[config.mk]
export PLATFORM = asap7
export DESIGN_NAME = alu_ctrl_seq
export DESIGN_NICKNAME = d
export VERILOG_FILES = /design/src/rtl/alu_ctrl_seq.sv
export SDC_FILE = /design/constraint.sdc
export NUM_CORES = 1
export LEC_CHECK = 0
export BUFFER_PORTS_ARGS = -buffer_cell BUFx4_ASAP7_75t_R
export CORE_UTILIZATION = 50
export CORNER = BC
export CTS_BUF_LIST = BUFx4_ASAP7_75t_R
export DETAILED_ROUTE_END_ITERATION = 6
export PLACE_DENSITY = 0.77
export SYNTH_ARGS = -nofsm -noshare
export SYNTH_HDL_FRONTEND = slang
export SYNTH_SLANG_ARGS = --single-unit
[constraint.sdc]
# times in ps, capacitances in fF
create_clock -name clk -period 260 [get_ports clk]
set_input_delay 52 -clock clk [delete_from_list [all_inputs] [get_ports clk]]
set_output_delay 52 -clock clk [all_outputs]
set_load 0.5 [all_outputs]
[src/rtl/alu_ctrl_seq.sv]
// ALU control decoder with valid/ready handshake, registered outputs and an
// iterative shifter that moves STEP bits per cycle for sll/srl.
//
// state | meaning
// IDLE  | no result pending, ready for a request
// SHIFT | shift in progress, cnt_q bits still to go
// HOLD  | result presented on outputs until consumed
module alu_ctrl_seq #(
  parameter int DATA_W  = 32,
  parameter int SHAMT_W = 5,
  parameter int STEP    = 1
) (
  input  logic               clk,
  input  logic               rst_n,
  input  logic               in_valid,
  output logic               in_ready,
  input  logic [1:0]         aluop,
  input  logic [5:0]         funct,
  input  logic [SHAMT_W-1:0] shamt,
  input  logic [DATA_W-1:0]  a,
  output logic               out_valid,
  input  logic               out_ready,
  output logic [2:0]         gout,
  output logic               is_shift,
  output logic [DATA_W-1:0]  shift_res,
  output logic               illegal
);

  // Wide enough to hold both the counter and STEP, which may equal DATA_W.
  localparam int CW = $clog2(DATA_W + 1);
  localparam logic [CW-1:0] STEP_C = CW'(STEP);

  typedef enum logic [1:0] {S_IDLE, S_SHIFT, S_HOLD} state_t;

  state_t             state_q, state_d;
  logic [SHAMT_W-1:0] cnt_q, cnt_d;
  logic [DATA_W-1:0]  sh_q, sh_d;
  logic [2:0]         gout_q, gout_d;
  logic               is_shift_q, is_shift_d;
  logic               illegal_q, illegal_d;

  logic [2:0]         dec_code;
  logic               dec_shift;
  logic               dec_illegal;
  logic               accept;
  logic [CW-1:0]      cnt_ext;
  logic [CW-1:0]      step_amt;

  // Decode aluop/funct into the ALU control code; unknown funct falls back to add.
  always_comb begin
    dec_code    = 3'b010;
    dec_shift   = 1'b0;
    dec_illegal = 1'b0;
    if (aluop != 2'b00) begin
      case (funct)
        6'b100000: dec_code = 3'b010;
        6'b100010: dec_code = 3'b110;
        6'b100100: dec_code = 3'b000;
        6'b100101: dec_code = 3'b001;
        6'b101010: dec_code = 3'b111;
        6'b000000: begin
          if (aluop == 2'b10) begin
            dec_code  = 3'b101;
            dec_shift = 1'b1;
          end else begin
            dec_illegal = 1'b1;
          end
        end
        6'b000010: begin
          if (aluop == 2'b10) begin
            dec_code  = 3'b100;
            dec_shift = 1'b1;
          end else begin
            dec_illegal = 1'b1;
          end
        end
        default: dec_illegal = 1'b1;
      endcase
    end
  end

  // State and result registers with synchronous active-low reset.
  always_ff @(posedge clk) begin
    if (!rst_n) begin
      state_q    <= S_IDLE;
      cnt_q      <= '0;
      sh_q       <= '0;
      gout_q     <= '0;
      is_shift_q <= 1'b0;
      illegal_q  <= 1'b0;
    end else begin
      state_q    <= state_d;
      cnt_q      <= cnt_d;
      sh_q       <= sh_d;
      gout_q     <= gout_d;
      is_shift_q <= is_shift_d;
      illegal_q  <= illegal_d;
    end
  end

  // Next state: load on accept, shift min(STEP, cnt) per cycle, release on consume.
  always_comb begin
    state_d    = state_q;
    cnt_d      = cnt_q;
    sh_d       = sh_q;
    gout_d     = gout_q;
    is_shift_d = is_shift_q;
    illegal_d  = illegal_q;
    accept     = in_valid && in_ready;
    cnt_ext    = CW'(cnt_q);
    step_amt   = (cnt_ext < STEP_C) ? cnt_ext : STEP_C;
    case (state_q)
      S_IDLE, S_HOLD: begin
        if (accept) begin
          gout_d     = dec_code;
          is_shift_d = dec_shift;
          illegal_d  = dec_illegal;
          if (dec_shift && (shamt != '0)) begin
            state_d = S_SHIFT;
            sh_d    = a;
            cnt_d   = shamt;
          end else begin
            state_d = S_HOLD;
            sh_d    = dec_shift ? a : '0;
            cnt_d   = '0;
          end
        end else if (state_q == S_HOLD && out_ready) begin
          state_d = S_IDLE;
        end
      end
      S_SHIFT: begin
        // sll is the only left shift; srl is the only other shift code.
        sh_d  = (gout_q == 3'b101) ? (sh_q << step_amt) : (sh_q >> step_amt);
        cnt_d = cnt_q - SHAMT_W'(step_amt);
        if (cnt_ext <= STEP_C) begin
          state_d = S_HOLD;
        end
      end
      default: state_d = S_IDLE;
    endcase
  end

  // Handshake outputs from the current state.
  always_comb begin
    in_ready  = (state_q == S_IDLE) || ((state_q == S_HOLD) && out_ready);
    out_valid = (state_q == S_HOLD);
  end

  assign gout      = gout_q;
  assign is_shift  = is_shift_q;
  assign shift_res = sh_q;
  assign illegal   = illegal_q;

endmodule

---- Yosys cells after proc, flatten, opt, wreduce, memory -nomap -nowiden ----
Index checks and enable logic that the tools add are counted.
Widths: inputs -> output; s select.
word-level totals
  flip-flop bits (word level) ............. 44
  bits of input ports ..................... 49
  output and inout bits ................... 39
  word-level logic and storage cells ...... 63
operators by class
  $add $sub $neg .......................... 1
  order comparisons ....................... 2
  equal/unequal tests ..................... 13
  shifts and indexed selects .............. 2
  multiplexer cells ....................... 24
  reductions and logical operators ........ 15
operators by type and width
  cell                count
  $mux 32             4
  $pmux 32 s2         1
  $shl 32x5->32       1
  $shr 32x5->32       1
  $eq 6x6->1 const B  5
  $pmux 3 s6          1
  $mux 5              3
  $pmux 5 s2          1
  $mux 3              3
  $mux 2              4
  $eq 6x2->1 const B  1
  $logic_not 6->1     1
  $reduce_and 2->1    3
  $le 5x1->1 const B  1
  $lt 5x1->1 const B  1
  $mux 1              5
  $reduce_bool 5->1   1
  $reduce_or 5->1     1
  $sub 5x5->5         1
  $eq 2x2->1 const B  2
  $ne 2x2->1 const B  2
  $pmux 2 s2          1
  $reduce_bool 2->1   2
  $reduce_or 2->1     2
  7 further kinds     9

---- Longest topological paths before layout ----
  depth after elaboration ................. 8
  gate-level depth with buffers ........... 7
  depth with buffers taken out ............ 5

---- Worst setup path after synthesis ----
OpenSTA, ideal clock, no wires.
  kind .................................... input to register
  start point ............................. input funct[0]
  end point ............................... register sh_q[29], in the netlist shift_res[29]
  library setup time ...................... 15.2 ps
  arrival ................................. 186.5 ps
  required time ........................... 244.8 ps
  setup slack ............................. 58.3 ps
  stages on the path ...................... 6
  path buffers ............................ 1
  path through ............................ OR5x1 OR3x2 NOR2x2 BUFx6f AO32x1 OA211x2
on the way
  cells in the longest elaborated chain, start to end .. 8
  elaborated cells on any way between the ends .. 10
  classes of those cells .................. eq/ne: 1; mux: 6; reduce/logical: 3
ends and longest elaborated chain
  item                                                  line      source
  from (decl)                                           18        input logic [5:0] funct,
  $eq 6x2->1 / $logic_not 6->1 (equally long branches)  55        case (funct)
  $reduce_or 2->1 (no source line) *                    n/a
  $mux 1 *                                              n/a
  $mux 1 *                                              54        if (aluop != 2'b00) begin
  $mux 32 / $logic_and 1x1->1 (equally long branches)   124, 118
  $mux 32 *                                             118       if (dec_shift && (shamt != '0)) begin
  $mux 32 *                                             114       if (accept) begin
  $pmux 32 s2 *                                         112       case (state_q)
  to (signal assigned)                                  87        sh_q <= '0;
  to (signal assigned)                                  94        sh_q <= sh_d;
  to (decl)                                             37        logic [DATA_W-1:0] sh_q, sh_d;
Every way passes the cells marked *; elsewhere a longest branch is shown, timed or not. The select of a mux whose other input is x is not followed.
A chain may end at the register's enable or synchronous reset.

---- Worst setup path after layout ----
  start point ............................. register state_q[1]
  end point ............................... output out_valid
on the way
  cells in the longest elaborated chain, start to end .. 1
ends and longest elaborated chain
  item                    line  source
  from (decl)             35    state_t state_q, state_d;
  from (signal assigned)  92    state_q <= state_d;
  $eq 2x2->1              146   out_valid = (state_q == S_HOLD);
  to (decl)               21    output logic out_valid,
Every way passes these cells.

==> qor.csv <==
stage,metric,value,unit
cells_and_area,ant diodes,0,
cells_and_area,filler instances,473,
cts,setup bufs post-CTS,0,
placement,placed inst area,51.9,um^2
critical_path,critical path class,flip-flop to output pin,
global_routing,largest net degree at the start of global routing,35,
cts,clock latency on the worst-skew pair,44,ps
routing,1st-iter DRT viols,124,
cells_and_area,final instance area,52.5,um^2
critical_path,flop-to-flop setup slack,52,ps
outcome,outcome,finished clean,
power,Static Leakage,34.5,nW
critical_path,Crit. End Element,output pin,
critical_path,crit path DAT,167,ps
critical_path,worst reg2reg startpoint,cnt_q[0]$_SDFFE_PN0P_,
sta,Worst Tran Pin Value,118,ps
placement,port bufs,87,
critical_path,Top delay family on crit path,flip-flops,
global_routing,total grt overflow,0,
synth,post-synth net total,414,
sta,"Setup violations, final",0,
synth,Yosys top cell by area,DFFHQNx1,
synth,"count leader, synth",AO21x1,
cts,PostCTS Resize Cnt,0,
critical_path,Max stage delay on crit path,60,ps
sta,TNS Setup,0,ps
critical_path,R2R cell count,5,
routing,DRC,0,
global_routing,number of global-route vias before repair,3591,
synth,synth top area cells,"DFFHQNx1, AO21x1, NAND2x1",
cells_and_area,Final nets,487,
sta,share of the clock period used by the worst path,84.3,%
critical_path,"Slowest-stage cell, CP",DFFHQNx1,
critical_path,Critical Path Stages,3,
cts,CTS buffer count,5,
synth,Synth Instances,365,
sta,Hold Fails Final Rpt,0,
global_routing,Total GRT Usage,10.0,%
worst_hold_path,worst hold path class,input port to flip-flop,
floorplanning,Initial Util,52.2,%
synth,synth warn,1,
cts,root buffer cell,BUFx4,
worst_hold_path,hold endpoint,shift_res[24]$_SDFFE_PN0P_,
critical_path,worst reg2reg endpoint,shift_res[14]$_SDFFE_PN0P_,
flow_run,max-cap violations,0,
floorplanning,area of the core,81.8,um^2
sta,slew margin rel.,63.3,%
floorplanning,Boundary Pins,88,
synth,Mean Syn Cell Area,0.117,um^2
floorplanning,chip width,11.2,um
synth,share of the synthesized area in the top cell type,30.1,%
synth,register area share after synthesis,30.1,%
sta,min cycle time layout,219,ps
cells_and_area,post-layout util,64.2,%
worst_hold_path,Hold Startpoint,a[24],
placement,RePlAce Congestion,0.535,
routing,Routed WL,1040,um
sta,RSZ-0062 raised after global routing,no,
cts,clk slew on worst S/H paths,22,ps
synth,post-synth cell types,29,
synth,Seq cells post-synth,44,
power,Power Dens Cells,10700,nW/um^2
routing,first-pass iteration count of the detailed router,5,
floorplanning,Die Ht,11.2,um
critical_path,Worst EP required,208,ps
sta,Pins Over Slew Limit,0,
worst_hold_path,hold depth,3,
synth,ys flop type,DFFHQNx1,
cells_and_area,FF/Latch Area,12.8,um^2
synth,mapped cell area,42.7,um^2
cells_and_area,share of layout cells above drive strength 1,34.7,%
routing,vias post-DR,3810,
global_routing,first-pass GRT wire length,1640,um
synth,top post-synthesis cells by count,"AO21x1, INVx1, DFFHQNx1, NAND2x1, OA211x2",
cts,hold buffers post-CTS,0,
critical_path,CP Launch Type,flip-flop,
cts,Max Buffers Root-to-Sink,2,
synth,Async SR Flop Fraction,0,%
floorplanning,row cnt,33,
cts,H-tree levels,2,
cts,CTS Sinks,44,
routing,via/cell ratio,7.56,
critical_path,CP Cell Sequence,INVx1 -> AND2x2 -> BUFx4,
routing,routed len/inst,2.06,um
sta,Worst Clk Skew,4.40,ps
critical_path,Bufs and invs on worst path,2,
placement,hpwl dp,717,um
floorplanning,die area,126,um^2
power,Max VDD drop,3110,uV
routing,post-route ant nets,0,
cells_and_area,Area Growth Syn to Fin,23.1,%
sta,maximum clock rate,4560,MHz
cts,CTS tree,done,
critical_path,crit path max fanout,9,
cells_and_area,area of the multi-input gates,25.1,um^2
-- cell type report --
| type | instances | area share, % |
|---|---|---|
| clock buffer | 5 | 0.971 |
| timing repair buffer | 96 | 18.6 |
| clock inverter | 2 | 0.278 |
| inverter | 51 | 4.25 |
| sequential | 44 | 24.4 |
| tap | 66 | 3.66 |
| multi-input combinational | 240 | 47.8 |
-- power breakdown --
group	internal (mW)	switching [mW]	leakage [nW]
logic	0.0818	0.0583	26.9
registers	0.270	0.0135	7.15
clock network	0.0502	0.0874	0.478
-- placed cells by master, fill, tap and decap left out, types with 7 or more instances in the layout --
cell / n
AND2x2: 9
AND3x1: 19
AO21x1: 54
AO32x1: 23
AOI221x1: 13
BUFx3: 7
BUFx4: 92
DFFHQNx1: 44
INVx1: 51
NAND2x1: 37
NOR2x1: 7
OA211x2: 25
OA21x2: 10
OR3x1: 22
-- flip-flops by register name, indices dropped and copies added (netlist names) --
register   count
shift_res     32
is_shift       1
state_q        2
cnt_q          5
gout           3
illegal        1
-- metal layers --
metal	share of wire (%)	wire (um)	vias up	GRT usage [%]
M7	0	0	-	0
M3	48	499	305	20.3
M4	13	134	49	3.42
M2	35	363	1998	22.4
M1	-	-	1458	-
M6	0	0	0	0
M5	3.8	39	0	2.68
-- worst reg2reg max path: stages (launching register included) --
cell and delay, ps:
DFFHQNx1 58, AND5x2 42, NOR3x2 20, NOR2x1 10, BUFx3 36, OA211x2 35
-- how the worst max path moves through the flow --
stage / from / endpoint / slack [ps]
2_1_floorplan: funct[0] / shift_res[29]$_SDFFE_PN0P_ / 58
3_3_place_gp: funct[0] / shift_res[23]$_SDFFE_PN0P_ / 24
3_5_place_dp: funct[0] / shift_res[25]$_SDFFE_PN0P_ / 22
4_1_cts: state_q[1]$_SDFFE_PN0P_ / out_valid / 42
5_1_grt: state_q[1]$_SDFFE_PN0P_ / out_valid / 36
6_report: state_q[1]$_SDFFE_PN0P_ / out_valid / 41
-- kinds of logic (layout without fill, tap and decap cells) --
family          count (synthesis)  after routing  synth area share [%]
simple gates                  107            107                  23.5
flops                          44             44                  30.1
compound gates                133            133                  35.4
buf+inv                        81            154                  11.1
-- stage by stage --
step	setup slack [ps]	cells	hold slack (ps)	power [mW]
floorplan	58.3	365	43.0	0.373
global placement	24.3	497	45.7	0.432
detailed placement	22.5	497	45.7	0.433
CTS	41.5	504	31.1	0.561
global route	35.8	504	31.5	0.574
finish	40.8	504	29.9	0.561
No activity file was read; power rests on OpenSTA's default activity.
